**src/rtl/ascon_byte_io.sv**
```systemverilog
// Byte-serial load/unload front end for the 320-bit Ascon state.
// Bytes shift in MSB-first, the permutation is started, and its result is shifted back out MSB-first.
module ascon_byte_io #(
    parameter int STATE_W   = 320,
    parameter int NUM_BYTES = STATE_W / 8
) (
    input  logic               clk,
    input  logic               rst_n,
    input  logic [7:0]         in_data,
    input  logic               in_valid,
    output logic               in_ready,
    output logic [7:0]         out_data,
    output logic               out_valid,
    input  logic               out_ready,
    output logic               perm_start,
    input  logic               perm_done,
    output logic [STATE_W-1:0] state_to_perm,
    input  logic [STATE_W-1:0] state_from_perm,
    output logic               busy
);

    typedef enum logic [1:0] {
        ST_LOAD,
        ST_START,
        ST_WAIT,
        ST_UNLOAD
    } state_e;

    localparam logic [5:0] LAST_CNT = 6'(NUM_BYTES - 1);

    state_e             state_q, state_d;
    logic [5:0]         cnt_q, cnt_d;
    logic [STATE_W-1:0] shift_q, shift_d;
    logic [STATE_W-1:0] perm_q, perm_d;

    always_ff @(posedge clk or negedge rst_n) begin
        if (!rst_n) begin
            state_q <= ST_LOAD;
            cnt_q   <= '0;
            shift_q <= '0;
            perm_q  <= '0;
        end else begin
            state_q <= state_d;
            cnt_q   <= cnt_d;
            shift_q <= shift_d;
            perm_q  <= perm_d;
        end
    end

    always_comb begin
        state_d = state_q;
        cnt_d   = cnt_q;
        shift_d = shift_q;
        perm_d  = perm_q;
        case (state_q)
            ST_LOAD: begin
                if (in_valid) begin
                    shift_d = {shift_q[STATE_W-9:0], in_data};
                    if (cnt_q == LAST_CNT) begin
                        // perm_q is the stable copy the core reads; shift_q is reused for the result.
                        cnt_d   = '0;
                        perm_d  = {shift_q[STATE_W-9:0], in_data};
                        state_d = ST_START;
                    end else begin
                        cnt_d = cnt_q + 6'd1;
                    end
                end
            end
            ST_START: begin
                state_d = ST_WAIT;
            end
            ST_WAIT: begin
                if (perm_done) begin
                    shift_d = state_from_perm;
                    state_d = ST_UNLOAD;
                end
            end
            ST_UNLOAD: begin
                if (out_ready) begin
                    shift_d = {shift_q[STATE_W-9:0], 8'h00};
                    if (cnt_q == LAST_CNT) begin
                        cnt_d   = '0;
                        state_d = ST_LOAD;
                    end else begin
                        cnt_d = cnt_q + 6'd1;
                    end
                end
            end
            default: begin
                state_d = ST_LOAD;
                cnt_d   = '0;
            end
        endcase
    end

    assign in_ready      = (state_q == ST_LOAD);
    assign out_valid     = (state_q == ST_UNLOAD);
    assign perm_start    = (state_q == ST_START);
    assign out_data      = shift_q[STATE_W-1:STATE_W-8];
    assign state_to_perm = perm_q;
    assign busy          = (state_q != ST_LOAD) || (cnt_q != 6'd0);

endmodule

```
**config.mk**
```make
export PLATFORM = ihp-sg13g2
export DESIGN_NAME = ascon_byte_io
export DESIGN_NICKNAME = d
export VERILOG_FILES = /design/src/rtl/ascon_byte_io.sv
export SDC_FILE = /design/constraint.sdc
export NUM_CORES = 1
export LEC_CHECK = 0
export ABC_AREA = 1
export BUFFER_PORTS_ARGS = -buffer_cell sg13g2_buf_2
export CAP_MARGIN = 10
export CORE_MARGIN = 24
export CORE_UTILIZATION = 35
export DETAILED_ROUTE_END_ITERATION = 16
export HOLD_SLACK_MARGIN = 0.03
export PLACE_DENSITY = 0.52
export SLEW_MARGIN = 5
export SYNTH_ARGS = -nofsm -noshare
export SYNTH_HDL_FRONTEND = slang
export SYNTH_SLANG_ARGS = --single-unit
```
**constraint.sdc**
```tcl
create_clock -name clk -period 1.3 [get_ports clk]
set_input_delay 0.13 -clock clk [delete_from_list [all_inputs] [get_ports clk]]
set_output_delay 0.13 -clock clk [all_outputs]
set_load 0.02 [all_outputs]
```
==> run_results.csv, run 1 <==
group,metric,value,unit
outcome,run_status,"finished, violations left",
outcome,violations,"fanout limit",
synth,yosysUniqueCellTypes,25,
clock_tree,path_clk_slew,0.03,ns
power,p_leak,5.71,uW
routing,drt_iter0_drc,1268,
synth,syn_area_per_cell,17.3,um2
sta,relSlewSlack,0.891,
grt,grt_util_all_layers,0.0926,
place,hpwl,116000,um
grt,grt_pass1_wl,208000,um
routing,ant_nets,0,
routing,drtPass1Iterations,5,
die,dieArea,197000,um2
sta,min_period,1.29,ns
worst_setup_path,cp_cell_sequence,"buf_1 > nor3_2 > nor3_2 > nand2_2 > buf_2 > buf_8 > buf_8 > buf_8 > buf_2 > o21ai_1",
place,port_buffers,664,
worst_setup_path,cp-end-kind,"register",
die,fp-row-count,104,
routing,via_per_inst,5.57,
cells_and_area,fill_cells,8891,
sta,tightest_slew,0.274,ns
clock_tree,cts.sinks,648,
clock_tree,clk-insertion-delay-late,0.36,ns
sta,fmax,0.777,GHz
sta,finalClockSkew,0.0377,ns
sta,grt_setup_unrepaired,"yes",
place,gp_congestion,0.611,
grt,grt_max_degree,17,
worst_setup_path,crit_arrival,1.50,ns
cells_and_area,drive_gt1_frac,0.236,
synth,syn_nets,3515,
sta,hold_ws,0.111,ns
synth,ys_top_cells_by_area,"dfrbpq_1 58%, o21ai_1 11%, nand2_1 8.7%",
cells_and_area,multi_input_area,17300,um2
synth,ys_warn_count,1,
worst_setup_path,cp_slowest_cell,"dfrbpq_2",
cells_and_area,regArea,31800,um2
die,n_tap_cell,0,
grt,grt_pass1_vias,27700,
cells_and_area,final_cells,4613,
die,io_pins,665,
synth,yosys.area.top_type,"dfrbpq_1",
die,core,156000,um2
die,die_y,444,um
sta,slew_viol_final,0,
hold_path,min_path_type,"input port to register",
cells_and_area,diodes,0,
worst_setup_path,slowest_delay,0.22,ns
worst_setup_path,cp-start-kind,"register",
routing,num_vias,25700,
routing,wirelength,145000,um
clock_tree,clockBufferDepth,3,
place,placed_cells,4177,
die,start_util,0.353,
grt,grt-ovfl-total,0,
cells_and_area,area_growth,35.3,%
synth,synth_top_area_frac,0.578,
sta,setup_viol,0,
cells_and_area,finalNetCount,4933,
job,maxCapViolCount,0,
clock_tree,cts_inserted_buffers,98,
grt,antenna_found_initial,0,
synth,postSynthCellCount,3182,
synth,ys_ff_latch,648,
worst_setup_path,cpMostUsedCell,"buf_8",
synth,ys_seq_area_frac,0.578,
power,irDropWorstVdd,0.0599,V
synth,synth_area,54900,um2
clock_tree,clock-root-buffer,"buf_16",
sta,drv_fanout,1,
worst_setup_path,critical_path_class,"register to register",
sta,period_share,0.990,
clock_tree,htreeDepth,4,
power,pwr_density_cell,1230,nW/um2
worst_setup_path,crit_fanout,8,
sta,hold_viol_final,0,
routing,drcViolationCount,0,
clock_tree,cts_tree,"done",
worst_setup_path,crit_required,1.51,ns
routing,post_drt_wl_per_cell,31.4,um
die,fp.dieW,444,um
final timing paths:
path	start	end	slack, ns	depth (start not counted)
min	state_from_perm[9]	shift_q[9]	0.11	4
max reg2reg	state_q[1]	shift_q[30]	0.01	10
max	state_q[1]	shift_q[30]	0.01	10
min in group asynchronous	rst_n	shift_q[300]	0.15	2
max in group asynchronous	rst_n	shift_q[14]	0.51	5
min reg2reg	shift_q[148]	shift_q[148]	0.28	2
through the flow:
step | TNS, ns | setup WS, ns | total power, uW | cell area, um2 | util
after floorplan | 0 | 0.162 | 59900 | 54900 | -
after CTS | 0 | 0.00504 | 91700 | 73700 | 0.473
final | 0 | 0.0135 | 91200 | 74300 | 0.477
after global placement | -0.0482 | -0.0181 | 71700 | 63800 | 0.410
after global routing | -0.0201 | -0.0111 | 96100 | 74300 | 0.477
after detailed placement | -7.94 | -0.218 | 72000 | 63900 | 0.410
what timing repair did:
item | CTS | global route
endpoints found under the setup margin | 80 | 30
hold endpoints to repair | 287 | 29
setup buffers | 2 | 5
hold buffers | 287 | 29
gates cloned | 0 | 0
gates resized for setup | 10 | 8
pin swaps | 2 | 7
per-layer routing:
| metal | vias to the layer above | routed length (um) | GRT usage |
|---|---|---|---|
| Metal4 | 2 | 1610 | 0.000403 |
| Metal1 | 13600 | - | - |
| Metal3 | 244 | 71800 | 0.169 |
| Metal2 | 11800 | 71500 | 0.203 |
| Metal5 | - | 49 | 0 |
area by class of cell:
class,count,share of cell area
clock buffers,113,0.0690
repair buffers,1549,0.246
multi-input cells,1973,0.233
flip-flops and latches,648,0.427
inverters,330,0.0243
cells in the mapped netlist:
library cell,n
nand2_1,658
dfrbpq_1,648
o21ai_1,641
inv_1,327
nor2_1,318
a21o_1,312
buf_8,118
buf_1,69
buf_2,19
buf_4,18
nand3_1,18
buf_16,7
nand2_2,4
xnor2_1,4
a21oi_1,3
nand4_1,3
inv_2,2
nand2b_1,2
nor2_2,2
nor2b_1,2
nor3_1,2
nor3_2,2
inv_4,1
or2_1,1
xor2_1,1
power breakdown:
group          internal, uW  total, uW  switching [uW]
combinational         14300      30500           16200
sequential            38900      41700            2840
clock                 12600      18900            6340
total                 65700      91200           25400
worst max-delay path, delay by kind of cell, from the launching register on:
kind / cells / cell delay [ns]
buffers and inverters: 6 / 0.58
and+or+nand+nor: 3 / 0.26
AOI/OAI and AO/OA: 1 / 0.10
DFF: 1 / 0.22
cells in the final DEF, fill, tap and decap left out:
| cell | netlist | final |
|---|---|---|
| nor2b_1 | 2 | 1 |
| nor3_1 | 2 | 2 |
| nor2_2 | 2 | 3 |
| inv_2 | 2 | 2 |
| buf_8 | 118 | 122 |
| nand2_1 | 658 | 657 |
| buf_16 | 7 | 122 |
| nor2b_2 | 0 | 1 |
| xnor2_1 | 4 | 4 |
| nor2_1 | 318 | 317 |
| inv_4 | 1 | 1 |
| nand2_2 | 4 | 5 |
| dlygate4sd3_1 | 0 | 316 |
| or2_1 | 1 | 1 |
| buf_4 | 18 | 58 |
| o21ai_1 | 641 | 641 |
| buf_2 | 19 | 770 |
| nand3_1 | 18 | 18 |
| buf_1 | 69 | 274 |
| nand4_1 | 3 | 3 |
| a21o_1 | 312 | 312 |
| nor3_2 | 2 | 2 |
| dfrbpq_1 | 648 | 644 |
| nand2b_1 | 2 | 2 |
| xor2_1 | 1 | 1 |
| a21oi_1 | 3 | 3 |
| dfrbpq_2 | 0 | 4 |
| inv_1 | 327 | 327 |
flip-flops by register name, summed over array words and instances, names as in the netlist:
register       flops
state_to_perm    320
shift_q          320
cnt_q              6
state_q            2
kinds of logic (layout without fill, tap and decap cells):
group | after synthesis | in the layout | synth area share
and+or+nand+nor | 1012 | 1012 | 0.136
xor gates and xnor gates | 5 | 5 | 0.00132
buffers and inverters | 561 | 1992 | 0.106
AOI/OAI and AO/OA | 956 | 956 | 0.179
DFF | 648 | 648 | 0.578
No activity file was read; power rests on OpenSTA's default activity.
==> run 2, diff against run 1 <==
--- a/config.mk
+++ b/config.mk
@@ -10,6 +10,7 @@
 export CAP_MARGIN = 10
 export CORE_MARGIN = 24
 export CORE_UTILIZATION = 35
+export CTS_BUF_LIST = sg13g2_buf_4 sg13g2_buf_8
 export DETAILED_ROUTE_END_ITERATION = 16
 export HOLD_SLACK_MARGIN = 0.03
 export PLACE_DENSITY = 0.52
==> constraint.sdc (replaced) <==
create_clock -name clk -period 1.4 [get_ports clk]
set_input_delay 0.14 -clock clk [delete_from_list [all_inputs] [get_ports clk]]
set_output_delay 0.14 -clock clk [all_outputs]
set_load 0.02 [all_outputs]
==> run_results.csv, run 2 (synthesized netlist as in run 1, its figures left out) <==
group,metric,value,unit
outcome,run_status,"finished, violations left",
outcome,violations,"fanout limit",
grt,grt-ovfl-total,0,
power,pwr_density_cell,1080,nW/um2
clock_tree,clock-root-buffer,"buf_8",
die,fp.dieW,444,um
cells_and_area,finalNetCount,4906,
worst_setup_path,cp_slowest_cell,"dfrbpq_2",
worst_setup_path,cp_cell_sequence,"nand2_2 > nor2_1 > nor3_2 > nand2_2 > buf_4 > buf_4 > buf_8 > buf_4 > buf_2 > nand2_1 > o21ai_1",
cells_and_area,final_cell_mix,"777 x buf_2, 657 x nand2_1, 644 x dfrbpq_1, 641 x o21ai_1, 329 x inv_1",
cells_and_area,drive_gt1_frac,0.222,
worst_setup_path,crit_start,"state_q[1]",
clock_tree,clockBufferDepth,3,
worst_setup_path,cpMostUsedCell,"buf_4",
sta,tns,0,ns
worst_setup_path,cp-end-kind,"register",
worst_setup_path,crit_required,1.65,ns
grt,busiest_layer,"Metal2",
power,power,75700,uW
power,p_leak,5.81,uW
routing,drcViolationCount,0,
place,gp_congestion,0.608,
place,placed_cells,4140,
worst_setup_path,cpLargestDelayFamily,"buffers and inverters",
worst_setup_path,reg2reg_setup_slack,0.08,ns
die,io_pins,665,
worst_setup_path,crit_arrival,1.58,ns
sta,tightest_slew,0.255,ns
die,core,156000,um2
die,n_tap_cell,0,
clock_tree,path_clk_slew,0.04,ns
cells_and_area,area_growth,28.1,%
place,hpwl,116000,um
sta,setup_viol,0,
clock_tree,htreeDepth,4,
sta,finalClockSkew,0.0132,ns
grt,antenna_found_initial,0,
routing,drt_iter0_drc,1117,
sta,drv_fanout,1,
sta,period_share,0.946,
die,start_util,0.353,
clock_tree,clk-insertion-delay-late,0.39,ns
worst_setup_path,crit_path_end,"shift_q[209]",
cells_and_area,final_cells,4589,
worst_setup_path,cp-start-kind,"register",
cells_and_area,diodes,0,
die,dieArea,197000,um2
worst_setup_path,cp.depth,11,
clock_tree,cts.sinks,648,
routing,wirelength,145000,um
sta,grt_setup_unrepaired,"yes",
sta,relSlewSlack,0.898,
grt,grt_max_degree,17,
worst_setup_path,worstRegToRegCells,11,
grt,grt_pass1_wl,207000,um
place,port_buffers,664,
worst_setup_path,critical_path_class,"register to register",
place,place_ws,-0.281,ns
power,irDropWorstVdd,0.0330,V
routing,ant_nets,0,
worst_setup_path,slowest_delay,0.24,ns
clock_tree,cts_tree,"done",
cells_and_area,utilization,0.452,
clock_tree,cts_inserted_buffers,99,
grt,grt_util_all_layers,0.0926,
worst_setup_path,worstReg2RegStart,"state_q[1]",
routing,num_vias,25500,
worst_setup_path,crit_fanout,8,
sta,min_period,1.32,ns
job,maxCapViolCount,0,
cells_and_area,fill_cells,9286,
worst_setup_path,crit_buf_inv,5,
hold_path,min_path_type,"input port to register",
sta,slew_viol_final,0,
grt,grt_pass1_vias,27100,
grt,grt_use_metal3,0.166,
routing,post_drt_wl_per_cell,31.7,um
sta,fmax,0.755,GHz
grt,grt_util_metal2,0.207,
routing,drtPass1Iterations,5,
grt,grt_use_metal4,0.000170,
cells_and_area,final_common_cell,"buf_2",
die,fp-row-count,104,
sta,hold_viol_final,0,
worst_setup_path,r2r_end,"shift_q[209]",
die,die_y,444,um
sta,fin_ws,0.0751,ns
routing,via_per_inst,5.55,
[run 2: changes by cell type in the layout (fill, tap and decap cells not counted), sizes merged]
cell	before	now
buf	1346	1314
dlygate4sd3	316	322
inv	330	332
[run 2: tightest hold or removal path, stage by stage]
cell and delay, ns:
buf_2 0.06, nor2_1 0.06, a21o_1 0.09, o21ai_1 0.08
[run 2: layout make-up]
cell class / count / area [um2] / area share
Sequential cell: 648 / 31800 / 0.452
Timing Repair Buffer: 1521 / 16700 / 0.238
Clock inverter: 2 / 10.9 / 0.000155
Clock buffer: 115 / 2710 / 0.0386
Multi-Input combinational cell: 1973 / 17300 / 0.246
Inverter: 330 / 1810 / 0.0257
[run 2: per-layer routing]
metal | up-vias | share of wire | wire (um)
Metal5 | - | 0.000076 | 11
Metal4 | 2 | 0.010 | 1480
Metal3 | 236 | 0.49 | 71100
Metal2 | 11700 | 0.50 | 72700
Metal1 | 13600 | - | -
[run 2: stage by stage]
step / instance area [um2] / hold slack [ns]
after floorplan: 54900 / 0.237
after global placement: 62100 / 0.276
after detailed placement: 62100 / 0.279
after CTS: 70100 / 0.0321
after global routing: 70300 / 0.0316
final: 70300 / 0.113
[run 2: worst min-delay path by stage]
stage	from	endpoint	slack, ns	cells past startpoint
after floorplan	rst_n	cnt_q[0]	0.24	0
after global placement	state_to_perm[108]	state_to_perm[108]	0.28	2
after detailed placement	state_to_perm[313]	state_to_perm[313]	0.28	2
after CTS	state_from_perm[234]	shift_q[234]	0.03	4
after global routing	state_from_perm[218]	shift_q[218]	0.03	4
final	state_from_perm[11]	shift_q[11]	0.11	4
[run 2: power breakdown]
group / switching [uW] / internal [uW]
clock network: 4920 / 6030
logic: 14800 / 11300
registers: 2640 / 36000
total: 22300 / 53400
[run 2: what timing repair did]
action | 4_1_cts | 5_1_grt
hold buffers | 316 | 6
hold endpoints to repair | 316 | 6
endpoints found under the setup margin | 528 | 283
setup buffers | 7 | 3
cloned | 0 | 0
gates resized for setup | 10 | 24
pin swaps | 2 | 2
==> run 3, diff against run 2 <==
--- a/config.mk
+++ b/config.mk
@@ -6,14 +6,14 @@
 export NUM_CORES = 1
 export LEC_CHECK = 0
 export ABC_AREA = 1
-export BUFFER_PORTS_ARGS = -buffer_cell sg13g2_buf_2
 export CAP_MARGIN = 10
 export CORE_MARGIN = 24
 export CORE_UTILIZATION = 35
 export CTS_BUF_LIST = sg13g2_buf_4 sg13g2_buf_8
 export DETAILED_ROUTE_END_ITERATION = 16
+export DONT_BUFFER_PORTS = 1
 export HOLD_SLACK_MARGIN = 0.03
-export PLACE_DENSITY = 0.52
+export PLACE_DENSITY = 0.47
 export SLEW_MARGIN = 5
 export SYNTH_ARGS = -nofsm -noshare
 export SYNTH_HDL_FRONTEND = slang
==> run_results.csv, run 3 (synthesized netlist as in run 1, its figures left out) <==
group,metric,value,unit
hold_path,min_path_type,"input port to register",
grt,grt_pass1_vias,25100,
sta,hold_ws,0.0950,ns
place,hpwl,111000,um
place,place_ws,-0.456,ns
sta,slew_viol_final,0,
grt,antenna_found_initial,0,
cells_and_area,drive_gt1_frac,0.0851,
power,p_leak,6.09,uW
routing,via_per_inst,6.06,
worst_setup_path,crit_start,"state_q[0]",
sta,tightest_slew,0.270,ns
clock_tree,path_clk_slew,0.04,ns
die,die_y,444,um
routing,wl_metal2,70100,um
power,irDropWorstVdd,0.0366,V
worst_setup_path,critical_path_class,"register to register",
routing,route.metal4.wl,2340,um
cells_and_area,area_growth,18.0,%
sta,setup_viol,0,
routing,post_drt_wl_per_cell,35.0,um
cells_and_area,finalNetCount,4265,
grt,grt-ovfl-total,0,
hold_path,min_path_cells,5,
sta,hold_viol_final,0,
cells_and_area,fin_area,64800,um2
worst_setup_path,crit_fanout,8,
clock_tree,clk-insertion-delay-late,0.40,ns
worst_setup_path,worstRegToRegCells,10,
worst_setup_path,worstReg2RegStart,"state_q[0]",
sta,drv_fanout,1,
worst_setup_path,reg2reg_setup_slack,0.11,ns
sta,grt_setup_unrepaired,"yes",
outcome,run_status,"finished, violations left",
clock_tree,cts_tree,"done",
routing,drcViolationCount,0,
sta,fmax,0.776,GHz
die,core,156000,um2
sta,relSlewSlack,0.892,
clock_tree,clockBufferDepth,3,
routing,drt_iter0_drc,1397,
cells_and_area,final_cell_mix,"657 x nand2_1, 644 x dfrbpq_1, 641 x o21ai_1, 347 x buf_1, 331 x dlygate4sd3_1",
routing,dr_wl_metal3,65700,um
clock_tree,cts_inserted_buffers,99,
grt,grt_util_all_layers,0.0885,
sta,min_period,1.29,ns
cells_and_area,final_common_cell,"nand2_1",
routing,num_vias,23900,
job,maxCapViolCount,0,
clock_tree,clock-root-buffer,"buf_8",
worst_setup_path,crit_required,1.65,ns
power,pwr_density_cell,1150,nW/um2
place,place_area,56300,um2
place,gp_congestion,0.610,
die,fp-row-count,104,
worst_setup_path,cp-end-kind,"register",
routing,wirelength,138000,um
cells_and_area,utilization,0.416,
die,dieArea,197000,um2
outcome,violations,"fanout limit",
clock_tree,cts.sinks,648,
worst_setup_path,r2r_end,"shift_q[128]",
routing,drtPass1Iterations,7,
sta,fin_ws,0.112,ns
cells_and_area,diodes,0,
grt,grt_pass1_wl,200000,um
die,n_tap_cell,0,
grt,grt_max_degree,40,
sta,tns,0,ns
hold_path,hp-start,"out_ready",
clock_tree,htreeDepth,4,
sta,finalClockSkew,0.0194,ns
die,fp.dieW,444,um
sta,period_share,0.920,
die,io_pins,665,
die,start_util,0.353,
place,port_buffers,0,
hold_path,min_to,"cnt_q[3]",
worst_setup_path,crit_arrival,1.54,ns
worst_setup_path,cp-start-kind,"register",
routing,ant_nets,0,
[run 3: timing repair]
item,CTS,global route
hold endpoints to repair,370,0
setup buffers,4,8
hold buffers,331,0
setup endpoints to repair,227,199
resized for setup,20,40
pin swaps,4,8
[run 3: how the worst max path moves through the flow]
stage	end	slack, ns	cells after the start
3_5_place_dp	state_to_perm[274]	-0.46	7
2_1_floorplan	state_to_perm[119]	0.26	12
6_report	shift_q[128]	0.11	10
4_1_cts	shift_q[150]	0.002	11
5_1_grt	busy	-0.08	6
3_3_place_gp	state_to_perm[273]	-0.35	7
[run 3: cell type report]
cell class | count | area, um2
clock buffers | 113 | 2670
flip-flops and latches | 648 | 31800
repair buffers | 880 | 11200
multi-input cells | 1973 | 17300
clock inverters | 3 | 29.0
fillers | 9435 | 90900
inverters | 330 | 1810
[run 3: power by group]
part / internal [uW] / switching, uW
logic: 10600 / 12500
clock network: 5940 / 4880
registers: 36000 / 4880
[run 3: routing by layer]
layer   track usage  part of all wire  vias up
Metal1            -                 -    12300
Metal4     0.000891             0.017        0
Metal3        0.153              0.48      332
Metal5            0                 0        -
Metal2        0.204              0.51    11300
[run 3: per-stage QoR]
step | std cells | total power [uW]
after floorplan | 3182 | 55600
after global placement | 3474 | 62900
after detailed placement | 3483 | 63400
after CTS | 3933 | 75000
after global routing | 3947 | 79100
final | 3947 | 74800
[run 3: critical path, cell delays in order, from the launching register on]
cell and delay [ns]:
dfrbpq_2 0.20, buf_2 0.09, nand2_2 0.04, nor2b_2 0.04, nor3_2 0.11, nand2_2 0.12, buf_8 0.12, buf_2 0.11
buf_2 0.09, buf_1 0.14, o21ai_1 0.12
